$ cat config.mk
export PLATFORM = ihp-sg13g2
export DESIGN_NAME = l1a_lct_match
export DESIGN_NICKNAME = d
export VERILOG_FILES = /design/src/rtl/l1a_lct_match.sv
export SDC_FILE = /design/constraint.sdc
export NUM_CORES = 1
export LEC_CHECK = 0
export ABC_CLOCK_PERIOD_IN_PS = 2800
export BUFFER_PORTS_ARGS = -buffer_cell sg13g2_buf_2
export CORE_MARGIN = 20
export CORE_UTILIZATION = 60
export CTS_BUF_LIST = sg13g2_buf_4
export CTS_CLUSTER_SIZE = 8
export DETAILED_ROUTE_END_ITERATION = 7
export PLACE_DENSITY = 0.84
export SLEW_MARGIN = 20
export SYNTH_ARGS = -nofsm -noshare
export SYNTH_HDL_FRONTEND = slang
export SYNTH_SLANG_ARGS = --single-unit
$ cat constraint.sdc
create_clock -name CMSCLK -period 2.8 [get_ports CMSCLK]
set_clock_uncertainty 0.1 [all_clocks]
set_input_delay 0.28 -clock CMSCLK [delete_from_list [all_inputs] [get_ports CMSCLK]]
set_output_delay 0.28 -clock CMSCLK [all_outputs]
set_load 0.01 [all_outputs]
$ cat src/rtl/l1a_lct_match.sv
// l1a_lct_match: delays LCT pretriggers by a programmable latency, opens a
// programmable match window, and pairs each L1A with at most one LCT.
// A matched L1A pulses L1A_MATCH; an unmatched one pulses L1A_HEAD when enabled.
// A capture FSM tracks the sample window and flags overlapping matches.
// Optional build macro: L1A_MATCH_STATS_EN adds saturating event counters.
module l1a_lct_match #(
   parameter int DLY_DEPTH = 64,
   parameter int WIN_MAX   = 16
) (
   input  logic        CMSCLK,
   input  logic        rst_resync,
   input  logic        LCT,
   input  logic        L1A,
   input  logic [5:0]  LCT_L1A_DLY,
   input  logic [4:0]  WIN_SIZE,
   input  logic [6:0]  CAPT_LEN,
   input  logic        HDR_ONLY_EN,
   output logic        L1A_MATCH,
   output logic        L1A_HEAD,
   output logic        OVLP,
   output logic        CAPT_BUSY
`ifdef L1A_MATCH_STATS_EN
   ,
   output logic [11:0] LCT_CNT,
   output logic [11:0] NOMATCH_CNT,
   output logic [7:0]  OVLP_CNT
`endif
);

   localparam int PW = $clog2(DLY_DEPTH);

   typedef enum logic {IDLE, CAPT} state_t;

   logic [DLY_DEPTH-1:0] hist;
   logic [PW-1:0]        wp;
   logic [PW-1:0]        rd_ptr;
   logic                 dl;
   logic                 dly_zero;

   logic [WIN_MAX-1:0]   win_sr;
   logic [WIN_MAX-1:0]   mask;
   logic [WIN_MAX-1:0]   masked;
   logic [WIN_MAX-1:0]   clr;
   logic [WIN_MAX-1:0]   win_keep;
   logic                 dl_hit;
   logic                 dl_used;
   logic                 hit;
   logic                 match;
   logic                 nomatch;

   state_t               state;
   logic [6:0]           cnt;

   assign dly_zero = (LCT_L1A_DLY == 6'd0);
   assign rd_ptr   = wp - PW'(LCT_L1A_DLY);

   // Delayed LCT; zero delay bypasses the history so the current LCT is seen
   always_comb begin
      dl = hist[rd_ptr];
      if (dly_zero) dl = LCT;
   end

   // LCT history ring: one bit written per cycle, pointer wraps naturally
   always_ff @(posedge CMSCLK or posedge rst_resync) begin
      if (rst_resync) begin
         hist <= '0;
         wp   <= '0;
      end else begin
         hist[wp] <= LCT;
         wp       <= wp + 1'b1;
      end
   end

   // Window mask: low WIN_SIZE bits, WIN_SIZE clipped to the register width
   always_comb begin
      int win_len;
      win_len = (int'(WIN_SIZE) > WIN_MAX) ? WIN_MAX : int'(WIN_SIZE);
      mask = '0;
      for (int i = 0; i < WIN_MAX; i++) mask[i] = (i < win_len);
   end

   assign masked  = win_sr & mask;
   // With zero delay the same-cycle LCT is eligible as the youngest candidate
   assign dl_hit  = dly_zero && (WIN_SIZE != 5'd0) && dl;
   assign hit     = (|masked) || dl_hit;
   assign match   = L1A && hit;
   assign nomatch = L1A && !hit;

   // Oldest in-window LCT (highest index) is the one an L1A consumes
   always_comb begin
      clr = '0;
      for (int i = 0; i < WIN_MAX; i++) begin
         if (masked[i]) begin
            clr    = '0;
            clr[i] = 1'b1;
         end
      end
   end

   // The bypassed LCT is consumed only when nothing older was in the window
   assign dl_used  = match && (masked == '0);
   assign win_keep = match ? (win_sr & ~clr) : win_sr;

   // Window shift register with consumption applied before the shift
   always_ff @(posedge CMSCLK or posedge rst_resync) begin
      if (rst_resync) win_sr <= '0;
      else            win_sr <= {win_keep[WIN_MAX-2:0], dl & ~dl_used};
   end

   // Registered 1-cycle match / header pulses, mutually exclusive by construction
   always_ff @(posedge CMSCLK or posedge rst_resync) begin
      if (rst_resync) begin
         L1A_MATCH <= 1'b0;
         L1A_HEAD  <= 1'b0;
      end else begin
         L1A_MATCH <= match;
         L1A_HEAD  <= nomatch && HDR_ONLY_EN;
      end
   end

   // Capture FSM: busy for CAPT_LEN cycles after a match, restarted on overlap
   always_ff @(posedge CMSCLK or posedge rst_resync) begin
      if (rst_resync) begin
         state     <= IDLE;
         cnt       <= '0;
         OVLP      <= 1'b0;
         CAPT_BUSY <= 1'b0;
      end else begin
         OVLP <= 1'b0;
         case (state)
            IDLE: begin
               if (match && (CAPT_LEN != 7'd0)) begin
                  state     <= CAPT;
                  cnt       <= CAPT_LEN - 7'd1;
                  CAPT_BUSY <= 1'b1;
               end
            end
            CAPT: begin
               if (match) begin
                  OVLP <= 1'b1;
                  if (CAPT_LEN != 7'd0) begin
                     cnt <= CAPT_LEN - 7'd1;
                  end else begin
                     state     <= IDLE;
                     cnt       <= '0;
                     CAPT_BUSY <= 1'b0;
                  end
               end else if (cnt == 7'd0) begin
                  state     <= IDLE;
                  CAPT_BUSY <= 1'b0;
               end else begin
                  cnt <= cnt - 7'd1;
               end
            end
            default: begin
               state     <= IDLE;
               cnt       <= '0;
               CAPT_BUSY <= 1'b0;
            end
         endcase
      end
   end

`ifdef L1A_MATCH_STATS_EN
   logic ovlp_evt;
   assign ovlp_evt = match && (state == CAPT);

   // Saturating event counters
   always_ff @(posedge CMSCLK or posedge rst_resync) begin
      if (rst_resync) begin
         LCT_CNT     <= '0;
         NOMATCH_CNT <= '0;
         OVLP_CNT    <= '0;
      end else begin
         if (LCT && (LCT_CNT != '1))         LCT_CNT     <= LCT_CNT + 12'd1;
         if (nomatch && (NOMATCH_CNT != '1)) NOMATCH_CNT <= NOMATCH_CNT + 12'd1;
         if (ovlp_evt && (OVLP_CNT != '1))   OVLP_CNT    <= OVLP_CNT + 8'd1;
      end
   end
`endif

endmodule

$ cat ihp-sg13g2_excerpts/config.mk
# From ihp-sg13g2/config.mk (excerpt)
# A value set with ?= is a default, which the design's own settings replace.
export DONT_USE_CELLS += \
sg13g2_lgcp_1 \
sg13g2_sighold \
sg13g2_slgcp_1 \
sg13g2_dfrbp_2
export IO_PLACER_V ?= Metal2
export IO_PLACER_H ?= Metal3
export CORE_MARGIN ?= 17.5
export PLACE_DENSITY ?= 0.65
export MIN_ROUTING_LAYER    ?= Metal2
export MAX_ROUTING_LAYER    ?= Metal5
$ cat ihp-sg13g2_excerpts/tech.lef
# From ihp-sg13g2/lef/sg13g2_tech.lef (excerpt)
LAYER Metal2
  TYPE ROUTING ;
  DIRECTION VERTICAL ;
  PITCH 0.48 ;
  WIDTH 0.20 ;
END Metal2
LAYER Metal3
  TYPE ROUTING ;
  DIRECTION HORIZONTAL ;
  PITCH 0.42 ;
  WIDTH 0.20 ;
END Metal3
LAYER Metal4
  TYPE ROUTING ;
  DIRECTION VERTICAL ;
  PITCH 0.48 ;
  WIDTH 0.20 ;
END Metal4
LAYER Metal5
  TYPE ROUTING ;
  DIRECTION HORIZONTAL ;
  PITCH 0.42 ;
  WIDTH 0.20 ;
END Metal5
# From ihp-sg13g2/lef/sg13g2_stdcell.lef (excerpt)
SITE CoreSite
  CLASS CORE ;
  SIZE 0.48 BY 3.78 ;
END CoreSite
$ cat ihp-sg13g2_excerpts/setRC.tcl
# From ihp-sg13g2/setRC.tcl (excerpt)
# kohm/um and pF/um, for estimates until the routed wires are extracted.
set_layer_rc -layer Metal2 -resistance 2.53519E-03 -capacitance 1.69121E-04
set_layer_rc -layer Metal3 -resistance 1.54329E-03 -capacitance 1.82832E-04
set_layer_rc -layer Metal4 -resistance 6.31424E-04 -capacitance 1.66454E-04
set_layer_rc -layer Metal5 -resistance 6.84051E-04 -capacitance 8.57431E-05
set_wire_rc -signal -resistance 2.07259E-03 -capacitance 1.73072E-04
set_wire_rc -clock -resistance 2.48603E-03 -capacitance 1.44812E-04
$ cat ihp-sg13g2_excerpts/cells.lib
/* Excerpt of the cell library that the flow read, with its values unchanged. It holds, for a
   selection of cell families, the type with the most instances after synthesis of the first run.
   Some cells of the worst setup path after synthesis of the first run are included. Some of that
   path's arcs have their delay table, with only the index points near the path's slews and loads.
   Other cells, attributes and tables are omitted. */
/* ihp-sg13g2/lib/sg13g2_stdcell_typ_1p20V_25C.lib */
library (sg13g2_stdcell_typ_1p20V_25C) {
  delay_model : table_lookup;
  capacitive_load_unit (1,pf);
  leakage_power_unit : "1pW";
  time_unit : "1ns";
  voltage_unit : "1V";
  nom_temperature : 25;
  nom_voltage : 1.2;
  operating_conditions (sg13g2_stdcell_typ_1p20V_25C) {
    process : 1;
    temperature : 25;
    voltage : 1.2;
  }
  lu_table_template (TIMING_DELAY_7x7ds1) {
    variable_1 : input_net_transition;
    variable_2 : total_output_net_capacitance;
  }
  cell (sg13g2_a21oi_1) {
    area : 9.072;
    cell_leakage_power : 114.477;
    pin (Y) {
      direction : "output";
      function : "!((A1*A2)+B1)";
      max_capacitance : 0.3;
    }
    pin (A1) {
      direction : "input";
      capacitance : 0.00301392;
      rise_capacitance : 0.00298592;
      fall_capacitance : 0.00304192;
    }
    pin (A2) {
      direction : "input";
      capacitance : 0.00304949;
      rise_capacitance : 0.00309582;
      fall_capacitance : 0.00300316;
    }
    pin (B1) {
      direction : "input";
      capacitance : 0.00287829;
      rise_capacitance : 0.0029488;
      fall_capacitance : 0.00280779;
    }
  }
  cell (sg13g2_and3_1) {
    area : 12.7008;
    pin (X) {
      direction : "output";
      function : "(A*B*C)";
      max_capacitance : 0.3;
      timing () {
        related_pin : "B";
        timing_sense : positive_unate;
        timing_type : combinational;
        cell_rise (TIMING_DELAY_7x7ds1) {
          index_1 ("0.0966, 0.174, 0.3294, 0.6408");
          index_2 ("0.001, 0.0234, 0.039");
          values ( \
            "0.129781, 0.205969, 0.250111", \
            "0.152556, 0.230409, 0.27465", \
            "0.186527, 0.267492, 0.311633", \
            "0.234867, 0.322889, 0.367178" \
          );
        }
      }
    }
    pin (A) {
      direction : "input";
      capacitance : 0.00253572;
      rise_capacitance : 0.0025286;
      fall_capacitance : 0.00254283;
    }
    pin (B) {
      direction : "input";
      capacitance : 0.00251441;
      rise_capacitance : 0.00255653;
      fall_capacitance : 0.00247229;
    }
    pin (C) {
      direction : "input";
      capacitance : 0.00252248;
      rise_capacitance : 0.00257661;
      fall_capacitance : 0.00246835;
    }
  }
  cell (sg13g2_buf_8) {
    area : 23.5872;
    pin (X) {
      direction : "output";
      function : "A";
      max_capacitance : 2.4;
      timing () {
        related_pin : "A";
        timing_sense : positive_unate;
        timing_type : combinational;
        cell_rise (TIMING_DELAY_7x7ds1) {
          index_1 ("0.174, 0.3294");
          index_2 ("0.001, 0.1872");
          values ( \
            "0.118276, 0.194256", \
            "0.153844, 0.234287" \
          );
        }
      }
    }
    pin (A) {
      direction : "input";
      capacitance : 0.00856578;
      rise_capacitance : 0.00870885;
      fall_capacitance : 0.00842272;
    }
  }
  cell (sg13g2_dfrbpq_1) {
    area : 48.9888;
    cell_leakage_power : 510.516;
    pin (Q) {
      direction : "output";
      function : "IQ";
      max_capacitance : 0.3;
    }
    pin (CLK) {
      direction : "input";
      capacitance : 0.00276968;
      rise_capacitance : 0.00296935;
      fall_capacitance : 0.00253673;
    }
    pin (D) {
      direction : "input";
      capacitance : 0.00141962;
      rise_capacitance : 0.00140953;
      fall_capacitance : 0.00142972;
    }
    pin (RESET_B) {
      direction : "input";
      capacitance : 0.00508666;
      rise_capacitance : 0.00509659;
      fall_capacitance : 0.00507838;
    }
    ff (IQ,IQN) {
      clear : "RESET_B'";
      clocked_on : "CLK";
      next_state : "D";
    }
  }
  cell (sg13g2_mux2_1) {
    area : 18.144;
    cell_leakage_power : 246.339;
    pin (X) {
      direction : "output";
      function : "(!S*A0)+(S*A1)";
      max_capacitance : 0.3;
    }
    pin (A0) {
      direction : "input";
      capacitance : 0.00278055;
      rise_capacitance : 0.00282301;
      fall_capacitance : 0.00273808;
    }
    pin (A1) {
      direction : "input";
      capacitance : 0.00288461;
      rise_capacitance : 0.0029269;
      fall_capacitance : 0.00284232;
    }
    pin (S) {
      direction : "input";
      capacitance : 0.00505031;
      rise_capacitance : 0.00509659;
      fall_capacitance : 0.00500403;
    }
  }
  cell (sg13g2_nand2_1) {
    area : 7.2576;
    cell_leakage_power : 81.2456;
    pin (Y) {
      direction : "output";
      function : "!(A*B)";
      max_capacitance : 0.3;
    }
    pin (A) {
      direction : "input";
      capacitance : 0.00288593;
      rise_capacitance : 0.00292764;
      fall_capacitance : 0.00284422;
    }
    pin (B) {
      direction : "input";
      capacitance : 0.00297812;
      rise_capacitance : 0.00309603;
      fall_capacitance : 0.0028602;
    }
  }
  cell (sg13g2_nand4_1) {
    area : 10.8864;
    pin (Y) {
      direction : "output";
      function : "!(A*B*C*D)";
      max_capacitance : 0.3;
      timing () {
        related_pin : "B";
        timing_sense : negative_unate;
        timing_type : combinational;
        cell_fall (TIMING_DELAY_7x7ds1) {
          index_1 ("0.0186, 0.0966, 0.174");
          index_2 ("0.001, 0.0234");
          values ( \
            "0.0712232, 0.249198", \
            "0.0971045, 0.281225", \
            "0.115536, 0.311595" \
          );
        }
      }
    }
    pin (A) {
      direction : "input";
      capacitance : 0.00287103;
      rise_capacitance : 0.00290247;
      fall_capacitance : 0.00283958;
    }
    pin (B) {
      direction : "input";
      capacitance : 0.00301034;
      rise_capacitance : 0.00310698;
      fall_capacitance : 0.00291369;
    }
    pin (C) {
      direction : "input";
      capacitance : 0.00302907;
      rise_capacitance : 0.00313842;
      fall_capacitance : 0.00291972;
    }
    pin (D) {
      direction : "input";
      capacitance : 0.00299934;
      rise_capacitance : 0.00312127;
      fall_capacitance : 0.00287742;
    }
  }
  cell (sg13g2_nor2_1) {
    area : 7.2576;
    cell_leakage_power : 82.9235;
    pin (Y) {
      direction : "output";
      function : "!(A+B)";
      max_capacitance : 0.3;
    }
    pin (A) {
      direction : "input";
      capacitance : 0.00304068;
      rise_capacitance : 0.00301218;
      fall_capacitance : 0.00306918;
    }
    pin (B) {
      direction : "input";
      capacitance : 0.00291906;
      rise_capacitance : 0.00299277;
      fall_capacitance : 0.00284534;
    }
  }
  cell (sg13g2_or3_1) {
    area : 12.7008;
    pin (X) {
      direction : "output";
      function : "(A+B+C)";
      max_capacitance : 0.3;
      timing () {
        related_pin : "B";
        timing_sense : positive_unate;
        timing_type : combinational;
        cell_fall (TIMING_DELAY_7x7ds1) {
          index_1 ("0.0186, 0.0966");
          index_2 ("0.001, 0.0234, 0.039");
          values ( \
            "0.128107, 0.203094, 0.240933", \
            "0.156272, 0.231527, 0.269774" \
          );
        }
      }
    }
    pin (A) {
      direction : "input";
      capacitance : 0.00259423;
      rise_capacitance : 0.00260481;
      fall_capacitance : 0.00258366;
    }
    pin (B) {
      direction : "input";
      capacitance : 0.00252763;
      rise_capacitance : 0.00256438;
      fall_capacitance : 0.00249088;
    }
    pin (C) {
      direction : "input";
      capacitance : 0.00240308;
      rise_capacitance : 0.00249939;
      fall_capacitance : 0.00230678;
    }
  }
}
# The excerpt's cells in the synthesized netlist of the first run
# synth_cell_usage
cell_type,n,total_area_um2
dfrbpq_1,98,4800.9
nor2_1,85,616.9
nand2_1,81,587.9
mux2_1,75,1360.8
a21oi_1,28,254.0
nand4_1,16,174.2
buf_8,2,47.2
and3_1,2,25.4
or3_1,2,25.4
other types (25),258,2477.9
all cells,647,10370.6

# Slew, load and delay along the worst setup path after synthesis of the first run
# OpenSTA, ideal clock, no wires.
# synth_launch
path_kind,input port to flip-flop
port_arrival_ns,0.2800
# synth_path_arcs
cell_type,arc,edge_in_out,input_slew_ns,fanout,output_load_pF,cell_delay_ns
buf_16,A -> X,fall -> fall,0.0000,9,0.0280,0.0591
or3_1,B -> X,fall -> fall,0.0206,1,0.0026,0.1341
buf_2,A -> X,fall -> fall,0.0330,6,0.0178,0.0904
o21ai_1,A2 -> Y,fall -> rise,0.0404,1,0.0031,0.0817
nand4_1,B -> Y,rise -> fall,0.0706,2,0.0056,0.1255
a221oi_1,C1 -> Y,fall -> rise,0.1031,4,0.0111,0.1687
and3_1,B -> X,rise -> rise,0.2066,2,0.0093,0.1887
nor3_2,B -> Y,rise -> fall,0.0593,5,0.0137,0.0576
o21ai_1,A2 -> Y,fall -> rise,0.0409,3,0.0156,0.1712
buf_8,A -> X,rise -> rise,0.1887,10,0.0368,0.1363
a221oi_1,C1 -> Y,rise -> fall,0.0392,1,0.0055,0.0432
a21oi_2,B1 -> Y,fall -> rise,0.0826,1,0.0014,0.0627
# synth_capture
arrival_ns,1.5994
t_required_ns,2.5768
slack_ns,0.9773

==> results.toml, run 1 <==
[global_routing]
grt_pass1_vias = 4751
grt_remaining_overflow = 0
grt_antenna_before_repair = 0
metal3_usage_pct = 13.6
grt_max_degree = 17
grt_pass1_wl_um = 29700
top_usage_layer = "Metal2"
grt_usage_pct = 8.71
use_metal2_pct = 21.9
use_metal4_pct = 0.392

[detailed_routing]
wl_per_cell_um = 25.9
drt_iter0_markers = 277
ant_nets = 0
first_pass_iters = 5
wirelength_um = 18400
vias = 4769
route.metal3.wl_um = 8120
dr_wl_metal4_um = 1060
post_drt_via_cell_ratio = 6.72
drc = 0
wl_metal2_um = 9180

[synth]
yosys_warnings = 1
syn_avg_cell_area_um2 = 16.0
synth_top_area_share_pct = 46.3
ys_seq_area_share_pct = 46.3
syn-cell-area_um2 = 10400
syn_inst = 647
synth.largest_area_cell = "dfrbpq_1"
syn-num-nets = 670
yosys-top-cells-area = "dfrbpq_1 46%, mux2_1 13%, nor2_1 5.9%"
ys_ff_latch = 98
ys_dominant_reg_cell = "dfrbpq_1"
yosysUniqueCellTypes = 34

[sta]
min_period_ns = 2.10
setup-violations-final = 0
rsz0062_at_grt = "no"
fmax_mhz = 477
fin_crit_sh_pct = 74.9
drv_fanout = 1
tightest_slew_ns = 0.595
worst_slack_ns = 0.704
tns_ns = 0
max-slew-margin-rel_pct = 76.3
slew_violations = 0
hold_ws_ns = 0.0546
hold_violations = 0

[power]
p_comb_share_pct = 12.6
p_switching_uw = 599
power_frac_seq_pct = 69.2
total_leakage_power_nw = 428
power_density_nw_per_um2 = 280
p_clk_share_pct = 18.2
finalPower_mw = 3.05
intPower_mw = 2.45
peakVddDrop_v = 0.00553
sw_frac_of_total_pct = 19.7

[floorplan]
initial_core_util_pct = 61.6
die-area_um2 = 29400
nWellTaps = 0
die_x_um = 171
core_area_um2 = 16800
fp.dieH_um = 171
io_pins = 27
row_count = 34

[setup_path]
ff2ff_path_depth = 10
critPathLaunchType = "register"
arrival_ns = 2.14
critPathMaxFanout = 7
cp_data_required_time_ns = 2.85
end_kind = "register"
worstSetupPathType = "reg -> reg"

[layout]
n_antenna_cell = 0
area_growth_pct = 4.79
fin_nets = 721
layout-drive-gt1-share_pct = 6.90

[cts]
cts_resized = 0
cts_setup_buffers = 0
clockBufferDepth = 2
cts_buffers = 17
clkTransAtPathRegs_ns = 0.06
clk_latency_ns = 0.30
holdBufCountCts = 0
htreeDepth = 4
cts_root_buffer = "buf_4"
cts_sinks = 98
cts_tree = "done"

[outcome]
status = "finished, violations left"
violations = "fanout limit"

[min_path]
hp-class = "in -> reg"
hold_depth = 2

[place]
dp.final_hpwl_um = 13900
pre_cts_slack_ns = 0.495
io_buffers = 26
gp_congestion = 0.498

[run]
max_cap_violations = 0
-- worst max-delay path, cell delays in order, from the launching register on --
cell and delay (ns):
dfrbpq_1 0.26, nor2b_1 0.13, o21ai_1 0.22, xnor2_1 0.29, buf_1 0.21, nand4_1 0.15
nand3_1 0.10, a21oi_1 0.08, a221oi_1 0.16, a22oi_1 0.09, a221oi_1 0.17
-- layout make-up --
class	count	area (µm²)
Timing Repair Buffer	73	577
Fill cell	831	5970
Sequential cell	98	4800
Multi-Input combinational cell	480	5010
Clock buffer	17	247
Clock inverter	14	76.2
Inverter	28	154
-- metal layers --
metal / vias to the layer above / share of wire, %
Metal5: - / 0
Metal4: 0 / 5.7
Metal3: 163 / 44
Metal2: 2224 / 50
Metal1: 2382 / -
-- flip-flops by register name, summed over array words and instances, names as in the netlist --
| signal | flops |
|---|---|
| hist | 64 |
| win_sr | 16 |
| cnt | 7 |
| wp | 6 |
| CAPT_BUSY | 1 |
| L1A_HEAD | 1 |
| L1A_MATCH | 1 |
| OVLP | 1 |
| state | 1 |
-- cell usage in the layout (no fill, tap or decap), types with 16 or more instances in the layout --
master,synthesis,final
buf_4,2,17
nor2b_1,26,26
a21oi_1,28,28
nand4_1,16,16
mux2_1,75,75
buf_2,11,26
dfrbpq_1,98,98
inv_1,27,41
nand3_1,38,38
nand2b_1,25,25
buf_1,25,47
nand2_1,81,81
o21ai_1,26,26
nor2_1,85,85
-- Yosys cell counts (2+ instances only) --
library cell	count
nand3_1	38
a22oi_1	14
nor3_1	8
inv_1	27
dfrbpq_1	98
buf_4	2
buf_8	2
and4_1	2
xor2_1	8
buf_1	25
nand2_1	81
a21o_1	7
xnor2_1	9
a21oi_1	28
and3_1	2
buf_2	11
a221oi_1	9
nor2_1	85
or3_1	2
mux2_1	75
nand2b_1	25
nor2b_1	26
or2_1	5
nand4_1	16
o21ai_1	26
and2_1	7
nor3_2	2
-- power groups by stage --
stage	registers (mW)	clock network [mW]	logic, mW
after floorplan	2.12	0	0.295
after detailed placement	2.13	0	0.379
after global routing	2.12	0.616	0.428
after global placement	2.13	0	0.364
final	2.11	0.555	0.385
after CTS	2.11	0.565	0.383
-- logic make-up after synthesis --
family,count (synthesis),synth area share (%)
XOR/XNOR,17,2.38
buffers and inverters,69,5.37
multiplexers,75,13.1
AND/OR/NAND/NOR,303,24.4
AO/OA/AOI/OAI,85,8.45
flip-flops,98,46.3
-- metrics by stage --
step	std cells	util [%]	cell area, µm²
finish	710	64.5	10900
floorplan	647	-	10400
global placement	679	62.6	10500
global route	710	64.5	10900
detailed placement	679	62.6	10500
CTS	710	64.5	10900
-- worst paths after layout --
check / start / to / slack [ns]
min: HDR_ONLY_EN / L1A_HEAD / 0.05
max reg2reg: wp[0] / win_sr[0] / 0.70
min in group asynchronous: rst_resync / hist[51] / 0.22
max: wp[0] / win_sr[0] / 0.70
max in group asynchronous: rst_resync / wp[4] / 1.56
min reg2reg: win_sr[2] / win_sr[3] / 0.17
No activity file was read; power rests on OpenSTA's default activity.
==> run 2, diff against run 1 <==
- ABC_CLOCK_PERIOD_IN_PS: 2800 -> 1800
- CORE_UTILIZATION: 60 -> 57
- clock period: 2.8 -> 1.8 ns (I/O delays scaled with it)
==> results.toml, run 2 (synthesized netlist as in run 1, its figures left out) <==
[place]
gp_congestion = 0.496
dpl.cell_count = 720
dp.final_hpwl_um = 14600
io_buffers = 26
dpl_cell_area_um2 = 11000

[cts]
clkTransAtPathRegs_ns = 0.06
cts_buffers = 17
htreeDepth = 4
clk_latency_ns = 0.30
cts_root_buffer = "buf_4"
cts_sinks = 98
clockBufferDepth = 2
cts_tree = "done"

[setup_path]
r2r_start = "wp[0]"
worstSetupPathType = "reg -> reg"
max_stage_delay_ns = 0.22
critPathLaunchType = "register"
cp_top_family = "simple AND/OR/NAND/NOR gates"
cpMaxStageDelayCell = "dfrbpq_1"
r2r_end = "win_sr[0]"
end_kind = "register"
arrival_ns = 1.84
path_cells = "nor2b_1 > buf_1 > nor2_1 > buf_2 > buf_1 > nand3_1 > nand4_1 > nand3_1 > a21oi_1 > a21oi_2 > a22oi_1 > a221oi_1"
critPathMaxFanout = 7
crit_buf_inv = 3
cp_data_required_time_ns = 1.88
ff2ff_path_depth = 12
crit_cells = 12
ff2ff_setup_slack_ns = 0.04

[global_routing]
grt_pass1_wl_um = 30600
grt_antenna_before_repair = 0
grt_pass1_vias = 4881
grt_usage_pct = 8.46
grt_remaining_overflow = 0
grt_max_degree = 17

[detailed_routing]
first_pass_iters = 5
vias = 4989
wl_per_cell_um = 25.2
post_drt_via_cell_ratio = 6.55
drt_iter0_markers = 322
drc = 0
ant_nets = 0
wirelength_um = 19200

[layout]
fin_nets = 773
layout_commonest_cell = "dfrbpq_1"
final-instance-count-excl-fill = 762
area_growth_pct = 10.3
final_cell_mix = "97 x dfrbpq_1, 85 x nor2_1, 81 x nand2_1"
final_cell_area_um2 = 11400
layout-drive-gt1-share_pct = 9.97
n_antenna_cell = 0
largestRegisters = "hist: 64 flops, win_sr: 16 flops, cnt: 7 flops"
top_register = "hist"
largest_reg_flops = 64
finish.utilization_pct = 66.2

[min_path]
whs_endpoint = "hist[21]"
min_from = "LCT"
hold_depth = 2
hp-class = "in -> reg"

[floorplan]
core_area_um2 = 17300
initial_core_util_pct = 60.0
io_pins = 27
nWellTaps = 0
die_x_um = 175
row_count = 34
fp.dieH_um = 175
die-area_um2 = 30600

[run]
max_cap_violations = 0

[sta]
hold_violations = 0
tightest_slew_ns = 0.472
fmax_mhz = 567
min_period_ns = 1.76
slew_violations = 0
fin_crit_sh_pct = 97.9
hold_ws_ns = 0.0349
setup-violations-final = 0
rsz0062_at_grt = "yes"
max-slew-margin-rel_pct = 81.2
drv_fanout = 1

[power]
power_density_nw_per_um2 = 421
total_leakage_power_nw = 436
peakVddDrop_v = 0.00896

[outcome]
violations = "fanout limit"
status = "finished, violations left"
==> run 2: cell count changes in the layout (fill, tap and decap cells not counted), sizes merged <==
cell	change
dlygate4sd3	+4
buf	+48
==> run 2: worst max path at each step <==
stage / from / to / slack [ns]
after floorplan: WIN_SIZE[3] / cnt[0] / 0.08
after global placement: WIN_SIZE[2] / cnt[3] / 0.01
after detailed placement: LCT_L1A_DLY[3] / win_sr[14] / -0.04
after CTS: cnt[0] / cnt[1] / 0.02
after global routing: wp[0] / win_sr[0] / -0.05
final: wp[0] / win_sr[0] / 0.04
==> run 2: final cells by class <==
class | instances | area, µm²
clock inverter | 14 | 76.2
sequential | 98 | 4800
inverter | 28 | 156
clock buffer | 17 | 247
timing repair buffer | 125 | 1110
multi-input combinational | 480 | 5040
fill | 807 | 5840
==> run 2: stage by stage <==
step	worst slack (ns)	setup TNS (ns)	power [mW]
after floorplan	0.0773	0	3.74
after global placement	0.0123	0	3.92
after detailed placement	-0.0398	-0.196	3.96
after CTS	0.0247	0	4.80
after global routing	-0.0533	-0.0533	4.99
final	0.0377	0	4.82
==> run 2: worst reg2reg max path, delay by kind of cell (launching register included) <==
kind                   cells  stage delay (ns)
AO/OA/AOI/OAI              4             0.43
buffers and inverters      3             0.38
flip-flops                 1             0.22
AND/OR/NAND/NOR            5             0.51
==> run 2: power breakdown <==
part           internal (mW)  switching (mW)  total, mW
clock                  0.369           0.495      0.865
sequential              3.19           0.102       3.29
combinational          0.305           0.362      0.666
total                   3.86           0.959       4.82
==> run 2: repair_timing <==
| item | in CTS | in global routing |
|---|---|---|
| hold endpoints to repair | 3 | 0 |
| resized for setup | 0 | 10 |
| endpoints found under the setup margin | 0 | 7 |
| setup buffers | 0 | 7 |
| hold buffers | 4 | 0 |
==> run 2: metal layers <==
layer,GRT usage [%],up-vias,routed length [µm]
Metal1,-,2491,-
Metal2,21.4,2290,9750
Metal3,13.3,208,8470
Metal4,0.0588,0,972
Metal5,0,-,0
